==> config.mk <==
export PLATFORM = ihp-sg13g2
export DESIGN_NAME = apb_master_arbiter
export DESIGN_NICKNAME = d
export VERILOG_FILES = /design/src/rtl/apb_master_arbiter.sv
export SDC_FILE = /design/constraint.sdc
export NUM_CORES = 1
export LEC_CHECK = 0
export BUFFER_PORTS_ARGS = -buffer_cell sg13g2_buf_2
export CORE_ASPECT_RATIO = 0.5
export CORE_UTILIZATION = 51
export DETAILED_ROUTE_END_ITERATION = 12
export PLACE_DENSITY = 0.83
export SYNTH_ARGS = -nofsm -noshare
export SYNTH_HDL_FRONTEND = slang
export SYNTH_SLANG_ARGS = --single-unit
==> constraint.sdc <==
create_clock -name apb_clk_in -period 1.7 [get_ports apb_clk_in]
set_clock_uncertainty 0.15 [all_clocks]
set_input_delay 0.34 -clock apb_clk_in [delete_from_list [all_inputs] [get_ports apb_clk_in]]
set_output_delay 0.34 -clock apb_clk_in [all_outputs]
set_load 0.02 [all_outputs]
==> src/rtl/apb_master_arbiter.sv <==
// Round-robin arbiter sharing one APB master port between NUM_REQ requesters.
// Latency: grant at the IDLE edge, SETUP next cycle, ACCESS after; zero-wait response 3 cycles after request.
// Backpressure: requests are held off (no req_ready_out) while a transfer is in SETUP/ACCESS; PREADY stalls ACCESS up to TIMEOUT_CYCLE.
module apb_master_arbiter #(
  parameter int NUM_REQ        = 4,
  parameter int APB_ADDR_WIDTH = 32,
  parameter int APB_DATA_WIDTH = 32,
  parameter int TIMEOUT_CYCLE  = 16
) (
  input  logic                               apb_clk_in,
  input  logic                               apb_rst_in,
  input  logic [NUM_REQ-1:0]                 req_valid_in,
  input  logic [NUM_REQ*APB_ADDR_WIDTH-1:0]  req_addr_in,
  input  logic [NUM_REQ-1:0]                 req_write_in,
  input  logic [NUM_REQ*APB_DATA_WIDTH-1:0]  req_wdata_in,
  output logic [NUM_REQ-1:0]                 req_ready_out,
  output logic [NUM_REQ-1:0]                 rsp_valid_out,
  output logic [APB_DATA_WIDTH-1:0]          rsp_rdata_out,
  output logic                               rsp_error_out,
  output logic                               apb_psel_out,
  output logic                               apb_penable_out,
  output logic [APB_ADDR_WIDTH-1:0]          apb_addr_out,
  output logic                               apb_write_out,
  output logic [APB_DATA_WIDTH-1:0]          apb_wdata_out,
  input  logic [APB_DATA_WIDTH-1:0]          apb_rdata_in,
  input  logic                               apb_ready_in,
  input  logic                               apb_slverr_in
);

  localparam int PW = $clog2(NUM_REQ);
  localparam int CW = $clog2(TIMEOUT_CYCLE + 1);

  typedef enum logic [2:0] {
    S_IDLE   = 3'b001,
    S_SETUP  = 3'b010,
    S_ACCESS = 3'b100
  } state_t;

  state_t                    r_state;
  logic [PW-1:0]             r_ptr;
  logic [PW-1:0]             r_gnt;
  logic [CW-1:0]             r_cnt;
  logic [NUM_REQ-1:0]        r_req_ready;
  logic [NUM_REQ-1:0]        r_rsp_valid;
  logic [APB_DATA_WIDTH-1:0] r_rsp_rdata;
  logic                      r_rsp_error;
  logic                      r_psel;
  logic                      r_penable;
  logic [APB_ADDR_WIDTH-1:0] r_addr;
  logic                      r_write;
  logic [APB_DATA_WIDTH-1:0] r_wdata;

  logic [PW-1:0]             w_gnt;
  logic                      w_gnt_vld;
  logic [PW-1:0]             w_ptr_nxt;
  logic [NUM_REQ-1:0]        w_gnt_oh;
  logic [NUM_REQ-1:0]        w_rsp_oh;

  // Round-robin search: first valid requester at or after the pointer, wrapping to 0.
  always_comb begin
    logic [PW:0] sum;
    w_gnt     = r_ptr;
    w_gnt_vld = 1'b0;
    sum       = '0;
    for (int k = 0; k < NUM_REQ; k++) begin
      sum = {1'b0, r_ptr} + (PW+1)'(k);
      if (sum >= (PW+1)'(NUM_REQ)) begin
        sum = sum - (PW+1)'(NUM_REQ);
      end
      if (!w_gnt_vld && req_valid_in[sum[PW-1:0]]) begin
        w_gnt     = sum[PW-1:0];
        w_gnt_vld = 1'b1;
      end
    end
  end

  assign w_ptr_nxt = (w_gnt == PW'(NUM_REQ - 1)) ? '0 : w_gnt + PW'(1);
  assign w_gnt_oh  = NUM_REQ'(1) << w_gnt;
  assign w_rsp_oh  = NUM_REQ'(1) << r_gnt;

  // Transfer FSM: arbitrate in IDLE, then SETUP and ACCESS with a wait-state timeout.
  always_ff @(posedge apb_clk_in) begin
    if (apb_rst_in) begin
      r_state     <= S_IDLE;
      r_ptr       <= '0;
      r_gnt       <= '0;
      r_cnt       <= '0;
      r_req_ready <= '0;
      r_rsp_valid <= '0;
      r_rsp_rdata <= '0;
      r_rsp_error <= 1'b0;
      r_psel      <= 1'b0;
      r_penable   <= 1'b0;
      r_addr      <= '0;
      r_write     <= 1'b0;
      r_wdata     <= '0;
    end else begin
      r_req_ready <= '0;
      r_rsp_valid <= '0;
      case (r_state)
        S_IDLE: begin
          if (w_gnt_vld) begin
            r_gnt       <= w_gnt;
            r_ptr       <= w_ptr_nxt;
            r_req_ready <= w_gnt_oh;
            r_addr      <= req_addr_in[int'(w_gnt)*APB_ADDR_WIDTH +: APB_ADDR_WIDTH];
            r_write     <= req_write_in[w_gnt];
            r_wdata     <= req_wdata_in[int'(w_gnt)*APB_DATA_WIDTH +: APB_DATA_WIDTH];
            r_psel      <= 1'b1;
            r_penable   <= 1'b0;
            r_state     <= S_SETUP;
          end
        end
        S_SETUP: begin
          r_penable <= 1'b1;
          r_state   <= S_ACCESS;
        end
        S_ACCESS: begin
          if (apb_ready_in) begin
            r_rsp_valid <= w_rsp_oh;
            r_rsp_rdata <= r_write ? '0 : apb_rdata_in;
            r_rsp_error <= apb_slverr_in;
            r_psel      <= 1'b0;
            r_penable   <= 1'b0;
            r_cnt       <= '0;
            r_state     <= S_IDLE;
          end else if (r_cnt == CW'(TIMEOUT_CYCLE - 1)) begin
            // Slave never answered: abort and report an error to the owner.
            r_rsp_valid <= w_rsp_oh;
            r_rsp_rdata <= '0;
            r_rsp_error <= 1'b1;
            r_psel      <= 1'b0;
            r_penable   <= 1'b0;
            r_cnt       <= '0;
            r_state     <= S_IDLE;
          end else begin
            r_cnt <= r_cnt + CW'(1);
          end
        end
        default: begin
          r_psel    <= 1'b0;
          r_penable <= 1'b0;
          r_cnt     <= '0;
          r_state   <= S_IDLE;
        end
      endcase
    end
  end

  assign req_ready_out   = r_req_ready;
  assign rsp_valid_out   = r_rsp_valid;
  assign rsp_rdata_out   = r_rsp_rdata;
  assign rsp_error_out   = r_rsp_error;
  assign apb_psel_out    = r_psel;
  assign apb_penable_out = r_penable;
  assign apb_addr_out    = r_addr;
  assign apb_write_out   = r_write;
  assign apb_wdata_out   = r_wdata;

endmodule

==> run summary, run 1 <==
Critical path arrival -> 1690 ps
Via Count -> 11.9k
Worst path bufs/invs -> 3
Post-CTS Resized -> 0
Starting Density -> 0.518
Relative slew slack -> 0.837
Ys Warns -> 1
Core ar. -> 0.0315 mm²
Inserted Diodes -> 0
Synth Instances -> 1109
Max VDD drop -> 15.4 mV
Clock Sinks -> 119
Vias/cell -> 6.48
DR iter-0 viols -> 1056
CP Class -> flop to flop
Maximum root-to-sink buffer count -> 3
Tapcell Cnt -> 0
Clock slew at reported path FFs -> 30 ps
Antenna Nets Post-Route -> 0
Setup ws final -> 109 ps
Initial antenna violation count -> 0
Failing checks -> fanout limit
Wire per inst -> 30.1 µm
RR Startpoint -> r_ptr[0]
DRC viols -> 0
Unrepaired setup endpoints after global routing -> false
Critical hold path startpoint -> apb_rdata_in[1]
Largest net degree at the start of global routing -> 17
Overall power -> 12.2 mW
Fill cells -> 1373
WL Metal4 -> 5.38 mm
Crit share post-route -> 0.936
Total GRT Usage -> 0.150
Pre-CTS WS -> -91.9 ps
Area Growth Syn to Fin -> 46.4%
Vias in the first global route -> 11.0k
Leakage -> 685 nW
Fin. Hold Viols -> 0
Slew Viols, Final -> 0
Pwr Density -> 512 mW/mm²
Hold crit path type -> input pin to flop
Cell family with most CP delay -> buffers and inverters
Worst-path fanout max -> 8
Final GP Congestion -> 0.572
Skew-Pair Late Insertion Delay -> 370 ps
Worst EP required -> 1800 ps
Sequential element share of the synthesized area -> 0.358
Overflow after GRT -> 0
Synth Register Bits -> 119
CP max stage cell -> dfrbpq_1
Fraction of layout cells with a size suffix above 1 -> 0.339
CP Launch Type -> flop
Placed insts -> 1743
H-tree levels -> 5
CTS tree -> done
Critical path cell sequence -> nand2b_1 > nand4_1 > buf_8 > buf_2 > buf_1 > a221oi_1 > a21oi_1 > a21o_1
Slowest cell delay on critical path -> 210 ps
Status -> finished with violations
Metal3 wire length -> 19.3 mm
Max cap viols -> 0
1st-pass router iterations -> 5
Nets@finish -> 2122
CTS root buf -> buf_8
Commonest non-fill, non-tap cell in the layout -> buf_2
Rows -> 33
Synthesized area per cell -> 14.7 µm²
Die height -> 161 µm
Finished Layout Cells -> 1829
Drt total wl -> 55.0 mm
Max-fanout violation count -> 1
HPWL after detailed placement -> 43.6 mm
Final setup vio count -> 0
PortBufs -> 407
Crit path from -> r_ptr[0]
Commonest non-fill, non-tap cells in the layout -> 472 x buf_2, 209 x a21oi_1, 131 x a221oi_1, 122 x buf_1
Min cycle time layout -> 1590 ps
Worst Tran Pin Value -> 408 ps
Synth cell types -> 32
Top Ports -> 408
CP Capture Type -> flop
First-pass GRT wire length -> 82.2 mm
Die area -> 0.0465 mm²
CTS buffer count -> 49
Die width -> 288 µm
Area of the mapped netlist -> 0.0163 mm²
Wire length on Metal2 -> 30.3 mm
Fmax -> 628 MHz
-- metrics by stage --
stage	cell area, µm²	hold slack, ps	setup TNS [ps]	utilization
floorplan	17200	103	0	-
global placement	21800	117	-55.2	0.694
detailed placement	21900	124	-1050	0.694
CTS	23800	1.83	0	0.757
global route	23900	6.62	0	0.758
finish	23900	24.4	0	0.758
-- final timing paths --
kind                                           to  slack [ps]  cells past startpoint
worst max-delay path            apb_wdata_out[19]         110                      8
worst min-delay path             rsp_rdata_out[1]          20                      3
worst max register to register  apb_wdata_out[19]         110                      8
worst min register to register           r_cnt[4]         130                      2
-- flip-flops by register name (all words and copies together) (netlist names), 4 cells and up --
| signal | flops |
|---|---|
| apb_addr_out | 32 |
| apb_wdata_out | 32 |
| rsp_rdata_out | 32 |
| r_cnt | 5 |
| req_ready_out | 4 |
| rsp_valid_out | 4 |
-- report_power, final --
group          switching (mW)  internal (mW)
logic                    1.99           1.71
clock network            1.21           2.80
registers               0.203           4.31
total                    3.40           8.83
-- cells by family after synthesis --
kind of cell    Yosys count  share of synthesized area
compound gates          510                      0.352
xor+xnor                  2                    0.00178
buf+inv                 154                      0.118
flops                   119                      0.358
other cells               1                   0.000445
simple gates            323                      0.170
-- per-layer routing --
metal | global-route usage | vias up | share of wire
Metal1 | - | 5549 | -
Metal2 | 0.423 | 5498 | 0.55
Metal3 | 0.188 | 807 | 0.35
Metal4 | 0.0172 | 7 | 0.098
Metal5 | 0 | - | 0.0012
-- cell usage after synthesis (all sizes together) --
library cell | n | area share
a21oi | 238 | 0.14
buf | 144 | 0.11
a221oi | 131 | 0.12
dfrbpq | 119 | 0.36
nand2 | 106 | 0.047
nand3 | 101 | 0.056
nor2b | 77 | 0.043
o21ai | 73 | 0.041
a21o | 66 | 0.051
nor2 | 13 | 0.0062
inv | 10 | 0.0033
nand2b | 6 | 0.0033
nor3 | 5 | 0.0032
nor4 | 4 | 0.0027
a22oi | 2 | 0.0013
and2 | 2 | 0.0011
and3 | 2 | 0.0016
nand3b | 2 | 0.0016
nand4 | 2 | 0.0013
xnor2 | 2 | 0.0018
and4 | 1 | 0.00089
or3 | 1 | 0.00078
or4 | 1 | 0.00089
tiehi | 1 | 0.00045
-- layout make-up --
class / count / area, µm² / area share
clock buffer: 49 / 1500 / 0.0630
sequential: 119 / 5830 / 0.244
timing repair buffer: 688 / 7030 / 0.295
multi-input combinational: 835 / 8540 / 0.358
inverter: 10 / 54.4 / 0.00228
clock inverter: 9 / 49.0 / 0.00205
tie: 119 / 864 / 0.0362
-- tightest hold or removal path: cells and delay by family --
family,cells,cell delay (ps)
AND/OR/NAND/NOR,1,40
buffers and inverters,1,60
AO/OA/AOI/OAI,1,60
-- repair_timing --
action                                  CTS  global route
setup buffers                             0             0
hold endpoints to repair                 26             2
endpoints found under the setup margin    0             0
hold buffers                             26             2
(Power assumes the default switching activity.)
==> inputs of run 2 (changes only) <==
- CORE_UTILIZATION: 51 -> 52
- CTS_BUF_LIST: not set -> sg13g2_buf_2 sg13g2_buf_4 sg13g2_buf_8
- PLACE_DENSITY: 0.83 -> 0.84
==> run 2 against run 1 <==
The flow still finishes with violations (fanout limit). Die area down 1.6%. Non-clock buffer count fell by 37. Final cell count fell by 2.0%. Via count down 4.4%. Register-to-register slack hardly changed. Clock-buffer cell count unchanged. First-iteration DRC count grew 19%. Power shrank 8.7%. Sequential share of layout area rose by 1.3 points. Sequential cell count unchanged. Largest cell class unchanged. Highest routed layer unchanged.
==> run summary, run 2 (synthesis gave the netlist of run 1 again) <==
Hold crit path type -> input pin to flop (unchanged)
Vias/cell -> 6.33 (was 6.48)
Skew-Pair Late Insertion Delay -> 290 ps (was 370 ps)
Placed Area -> 0.0214 mm² (was 0.0219 mm²)
CP max stage cell -> dfrbpq_1 (unchanged)
Overflow after GRT -> 0 (unchanged)
Worst EP required -> 1720 ps (was 1800 ps)
Worst path bufs/invs -> 3 (unchanged)
Via Count -> 11.3k (was 11.9k)
Relative slew slack -> 0.862 (was 0.837)
Vias in the first global route -> 10.8k (was 11.0k)
Area Growth Syn to Fin -> 38.9% (was 46.4%)
Hold WS -> 77.9 ps (was 24.4 ps)
Post-CTS Resized -> 0 (unchanged)
Worst hold stages -> 3 (unchanged)
Critical hold path startpoint -> apb_rdata_in[16] (was apb_rdata_in[1])
Setup TNS -> 0 ps (unchanged)
Setup ws final -> 118 ps (was 109 ps)
Die area -> 0.0457 mm² (was 0.0465 mm²)
Finished Layout Cells -> 1792 (was 1829)
Commonest non-fill, non-tap cells in the layout -> 452 x buf_2, 209 x a21oi_1, 151 x buf_1, 131 x a221oi_1 (was 472 x buf_2, 209 x a21oi_1, 131 x a221oi_1, 122 x buf_1)
Worst-path fanout max -> 8 (unchanged)
CTS root buf -> buf_8 (unchanged)
Drt total wl -> 52.1 mm (was 55.0 mm)
1st-pass router iterations -> 5 (unchanged)
Die height -> 160 µm (was 161 µm)
First-pass GRT wire length -> 78.5 mm (was 82.2 mm)
Layout Utilization -> 0.749 (was 0.758)
CP most frequent cell -> buf_8
Cell family with most CP delay -> compound AO/OA/AOI/OAI gates (was buffers and inverters)
Commonest non-fill, non-tap cell in the layout -> buf_2 (unchanged)
Antenna Nets Post-Route -> 0 (unchanged)
Overall power -> 11.2 mW (was 12.2 mW)
Crit share post-route -> 0.931 (was 0.936)
CTS buffer count -> 49 (unchanged)
DR iter-0 viols -> 1259 (was 1056)
Total GRT Usage -> 0.145 (was 0.150)
Leakage -> 642 nW (was 685 nW)
Pre-CTS WS -> -96.8 ps (was -91.9 ps)
Failing checks -> fanout limit (unchanged)
Worst path depth -> 8 (unchanged)
Final GP Congestion -> 0.593 (was 0.572)
Worst reg-to-reg path cell count -> 8 (unchanged)
Rows -> 32 (was 33)
RR Startpoint -> r_ptr[1] (was r_ptr[0])
Final setup vio count -> 0 (unchanged)
DRC viols -> 0 (unchanged)
Top Ports -> 408 (unchanged)
Fill cells -> 1408 (was 1373)
Clock slew at reported path FFs -> 20 ps (was 30 ps)
Placed insts -> 1733 (was 1743)
Reg2reg setup slack -> 120 ps (was 110 ps)
Max cap viols -> 0 (unchanged)
Core ar. -> 0.0302 mm² (was 0.0315 mm²)
H-tree levels -> 5 (unchanged)
Wire per inst -> 29.1 µm (was 30.1 µm)
Worst Tran Pin Value -> 347 ps (was 408 ps)
Fmax -> 632 MHz (was 628 MHz)
Max VDD drop -> 10.3 mV (was 15.4 mV)
Fin. Hold Viols -> 0 (unchanged)
Max-fanout violation count -> 1 (unchanged)
Hold_buf cts -> 0 (was 26)
Starting Density -> 0.539 (was 0.518)
CP Class -> flop to flop (unchanged)
Hold Path End -> rsp_rdata_out[16] (was rsp_rdata_out[1])
Slew Viols, Final -> 0 (unchanged)
Critical path cell sequence -> or3_1 > and4_1 > buf_8 > buf_8 > buf_1 > o21ai_1 > a221oi_1 > a21o_1 (was nand2b_1 > nand4_1 > buf_8 > buf_2 > buf_1 > a221oi_1 > a21oi_1 > a21o_1)
CP Launch Type -> flop (unchanged)
Design Area, Final -> 0.0226 mm² (was 0.0239 mm²)
Slowest cell delay on critical path -> 250 ps (was 210 ps)
Clock Sinks -> 119 (unchanged)
Initial antenna violation count -> 0 (unchanged)
Inserted Diodes -> 0 (unchanged)
Tapcell Cnt -> 0 (unchanged)
Unrepaired setup endpoints after global routing -> false (unchanged)
HPWL after detailed placement -> 43.5 mm (was 43.6 mm)
Nets@finish -> 2085 (was 2122)
Reg-to-reg critical path endpoint -> apb_wdata_out[28] (was apb_wdata_out[19])
Pwr Density -> 493 mW/mm² (was 512 mW/mm²)
CTS tree -> done (unchanged)
Maximum root-to-sink buffer count -> 3 (unchanged)
PortBufs -> 407 (unchanged)
Largest net degree at the start of global routing -> 17 (unchanged)
Critical path arrival -> 1610 ps (was 1690 ps)
Fraction of layout cells with a size suffix above 1 -> 0.325 (was 0.339)
CP Capture Type -> flop (unchanged)
Setup Buffers After CTS -> 0 (unchanged)
Die width -> 285 µm (was 288 µm)
Status -> finished with violations (unchanged)
Min cycle time layout -> 1580 ps (was 1590 ps)
## run 2: cell count changes in the layout (fill, tap and decap cells not counted), sizes merged
| cell | previous run | this run |
|---|---|---|
| buf | 709 | 700 |
| dlygate4sd3 | 28 | 0 |
## run 2: cell type report
class | count | area [µm²] | share of cell area
Sequential cell | 119 | 5830 | 0.257
Multi-Input combinational cell | 835 | 8540 | 0.377
Tie cell | 119 | 864 | 0.0381
Inverter | 10 | 54.4 | 0.00240
Clock inverter | 9 | 49.0 | 0.00216
Timing Repair Buffer | 651 | 6160 | 0.272
Clock buffer | 49 | 1160 | 0.0510
## run 2: worst max path at each step
stage | to | slack, ps | start
2_1_floorplan | apb_addr_out[14] | 230 | req_valid_in[3]
4_1_cts | apb_wdata_out[22] | 90 | apb_penable_out
3_5_place_dp | apb_wdata_out[22] | -100 | req_valid_in[3]
5_1_grt | apb_wdata_out[29] | 20 | r_ptr[1]
6_report | apb_wdata_out[28] | 120 | r_ptr[1]
3_3_place_gp | apb_wdata_out[9] | -70 | req_valid_in[3]
## run 2: tightest hold or removal path, delay by kind of cell
kind            cells  cell delay [ps]
compound gates      1               50
simple gates        1               40
buf+inv             1               60
## run 2: power breakdown
part | total (mW) | internal [mW] | switching, mW
combinational | 3.49 | 1.55 | 1.94
sequential | 4.53 | 4.31 | 0.215
clock | 3.15 | 2.12 | 1.03
total | 11.2 | 7.98 | 3.19
## run 2: metal layers
metal | vias to the layer above | wire length (µm) | global-route usage
Metal3 | 706 | 19000 | 0.191
Metal4 | 10 | 4540 | 0.0149
Metal2 | 5137 | 28500 | 0.397
Metal1 | 5484 | - | -
Metal5 | - | 38 | 0
==> inputs of run 3 (changes only) <==
- BUFFER_PORTS_ARGS: -buffer_cell sg13g2_buf_2 -> not set
- CORE_UTILIZATION: 52 -> 61
- DONT_BUFFER_PORTS: not set -> 1
- PLACE_DENSITY: 0.84 -> 0.79
==> run 3 against run 2 <==
The run ends with hold timing, fanout limit unresolved. Sequential power up 5.5%. Combinational power down 24%. Global-route usage up 0.29 points. First-iteration DRC count down 32%. Largest cell class unchanged. Clock-buffer cell count unchanged. Register-to-register slack better by 30 ps. Die area down 12%. Sequential cell count unchanged. Power down 5.1%. Sequential share of layout area up 5.3 points. Highest routed layer unchanged. Fmax up 1.7%. Hold slack worse by 84 ps.
==> run summary, run 3 (synthesis gave the netlist of run 1 again) <==
Status -> finished with violations (unchanged)
Failing checks -> hold timing, fanout limit (was fanout limit)
Leakage -> 585 nW (was 642 nW)
Total GRT Usage -> 0.148 (was 0.145)
Crit share post-route -> 0.915 (was 0.931)
Worst path depth -> 9 (was 8)
CTS buffer count -> 49 (unchanged)
CP max stage cell -> dfrbpq_1 (unchanged)
Vias/cell -> 7.20 (was 6.33)
Commonest non-fill, non-tap cells in the layout -> 209 x a21oi_1, 137 x buf_1, 131 x a221oi_1, 119 x dfrbpq_1, 119 x tiehi (was 452 x buf_2, 209 x a21oi_1, 151 x buf_1, 131 x a221oi_1)
First-pass GRT wire length -> 69.1 mm (was 78.5 mm)
Inserted Diodes -> 0 (unchanged)
P_sw -> 3.00 mW (was 3.19 mW)
Cell family with most CP delay -> buffers and inverters (was compound AO/OA/AOI/OAI gates)
Critical path arrival -> 1570 ps (was 1610 ps)
Critical hold path startpoint -> apb_rst_in (was apb_rdata_in[16])
Core ar. -> 0.0262 mm² (was 0.0302 mm²)
CP most frequent cell -> buf_8 (unchanged)
Clock Sinks -> 119 (unchanged)
Final GP Congestion -> 0.601 (was 0.593)
Hold Path End -> rsp_rdata_out[16] (unchanged)
CTS tree -> done (unchanged)
Worst path bufs/invs -> 4 (was 3)
Overflow after GRT -> 0 (unchanged)
Placed insts -> 1299 (was 1733)
PortBufs -> 0 (was 407)
Worst-path fanout max -> 8 (unchanged)
Worst Tran Pin Value -> 275 ps (was 347 ps)
1st-pass router iterations -> 5 (unchanged)
Starting Density -> 0.623 (was 0.539)
Max cap viols -> 0 (unchanged)
H-tree levels -> 5 (unchanged)
Clk pwr share -> 0.298 (was 0.282)
Rows -> 30 (was 32)
Drt total wl -> 46.5 mm (was 52.1 mm)
Vias in the first global route -> 9435 (was 10.8k)
Unrepaired setup endpoints after global routing -> false (unchanged)
Largest net degree at the start of global routing -> 178 (was 17)
HPWL after detailed placement -> 37.4 mm (was 43.5 mm)
Hold WS -> -5.92 ps (was 77.9 ps)
Die width -> 266 µm (was 285 µm)
Finished Layout Cells -> 1367 (was 1792)
Wire per inst -> 34.0 µm (was 29.1 µm)
Initial antenna violation count -> 0 (unchanged)
Max-fanout violation count -> 1 (unchanged)
Clock slew at reported path FFs -> 30 ps (was 20 ps)
CTS root buf -> buf_8 (unchanged)
Max VDD drop -> 10.7 mV (was 10.3 mV)
Hold crit path type -> input pin to flop (unchanged)
Top Ports -> 408 (unchanged)
Die height -> 151 µm (was 160 µm)
Worst reg-to-reg path cell count -> 9 (was 8)
Sw Share -> 0.283 (was 0.285)
Setup ws final -> 145 ps (was 118 ps)
Critical path cell sequence -> nand3b_1 > nand4_1 > buf_4 > buf_8 > buf_8 > buf_1 > nand3_1 > a221oi_1 > a21o_1 (was or3_1 > and4_1 > buf_8 > buf_8 > buf_1 > o21ai_1 > a221oi_1 > a21o_1)
Relative slew slack -> 0.890 (was 0.862)
Seq pwr share -> 0.451 (was 0.405)
Commonest non-fill, non-tap cell in the layout -> a21oi_1 (was buf_2)
Die area -> 0.0401 mm² (was 0.0457 mm²)
Fraction of layout cells with a size suffix above 1 -> 0.119 (was 0.325)
Antenna Nets Post-Route -> 0 (unchanged)
Tapcell Cnt -> 0 (unchanged)
Area Growth Syn to Fin -> 15.1% (was 38.9%)
Pwr Density -> 565 mW/mm² (was 493 mW/mm²)
CP Launch Type -> flop (unchanged)
Int Pwr -> 7.60 mW (was 7.98 mW)
Slew Viols, Final -> 0 (unchanged)
Reg-to-reg critical path endpoint -> apb_addr_out[14] (was apb_wdata_out[28])
DRC viols -> 0 (unchanged)
Fill cells -> 1206 (was 1408)
Skew-Pair Late Insertion Delay -> 290 ps (about the same)
Nets@finish -> 1660 (was 2085)
CP Capture Type -> flop (unchanged)
Maximum root-to-sink buffer count -> 3 (unchanged)
Comb pwr share -> 0.251 (was 0.312)
Pre-CTS WS -> -3.05 ps (was -96.8 ps)
Fmax -> 643 MHz (was 632 MHz)
Fin. Hold Viols -> 6 (was 0)
Min cycle time layout -> 1560 ps (was 1580 ps)
RR Startpoint -> r_ptr[1] (unchanged)
CP Class -> flop to flop (unchanged)
Final setup vio count -> 0 (unchanged)
Slowest cell delay on critical path -> 260 ps (was 250 ps)
Reg2reg setup slack -> 140 ps (was 120 ps)
Worst EP required -> 1720 ps (about the same)
Overall power -> 10.6 mW (was 11.2 mW)
Via Count -> 9848 (was 11.3k)
DR iter-0 viols -> 862 (was 1259)
Worst hold stages -> 1 (was 3)
-- run 3: cell types whose count changed in the layout (fill, tap and decap cells not counted), sizes merged --
cell | previous run | this run
buf | 700 | 266
dlygate4sd3 | 0 | 9
-- run 3: through the flow --
| step | util | area [µm²] | TNS (ps) |
|---|---|---|---|
| detailed placement | 0.664 | 17400 | -3.05 |
| global route | 0.717 | 18800 | 0 |
| global placement | 0.664 | 17400 | 0 |
| finish | 0.717 | 18800 | 0 |
| floorplan | - | 17200 | 0 |
| CTS | 0.715 | 18700 | 0 |
-- run 3: final cells by class --
cell class	count	area [µm²]	area share
Tie cell	119	864	0.0460
Multi-Input combinational cell	835	8540	0.455
Sequential cell	119	5830	0.311
Inverter	10	54.4	0.00290
Timing Repair Buffer	226	2270	0.121
Clock inverter	9	49.0	0.00261
Clock buffer	49	1160	0.0616
-- run 3: layer usage --
metal,vias up,GRT usage,wire [µm],share of wire
Metal4,8,0.00479,3320,0.071
Metal2,4650,0.392,24500,0.53
Metal5,-,0,58,0.0012
Metal3,571,0.215,18700,0.40
Metal1,4619,-,-,-
-- run 3: worst max-delay path by stage --
stage	start	to	slack [ps]
CTS	r_ptr[1]	apb_wdata_out[13]	40
floorplan	req_valid_in[3]	apb_addr_out[14]	230
detailed placement	req_valid_in[3]	apb_wdata_out[13]	-3
finish	r_ptr[1]	apb_addr_out[14]	140
global route	r_ptr[1]	apb_wdata_out[26]	5
global placement	req_valid_in[3]	apb_wdata_out[13]	40
-- run 3: power by group through the flow --
stage	sequential, mW	combinational, mW	clock, mW
after floorplan	4.66	2.09	0
final	4.78	2.66	3.16
after detailed placement	4.82	2.57	0
after global routing	4.82	2.91	3.34
after CTS	4.79	2.60	3.19
after global placement	4.80	2.49	0
-- run 3: what timing repair did --
action	CTS	global route
setup buffers	0	1
hold buffers	8	1
hold endpoints to repair	8	1
setup endpoints to repair	0	33
resized for setup	0	4
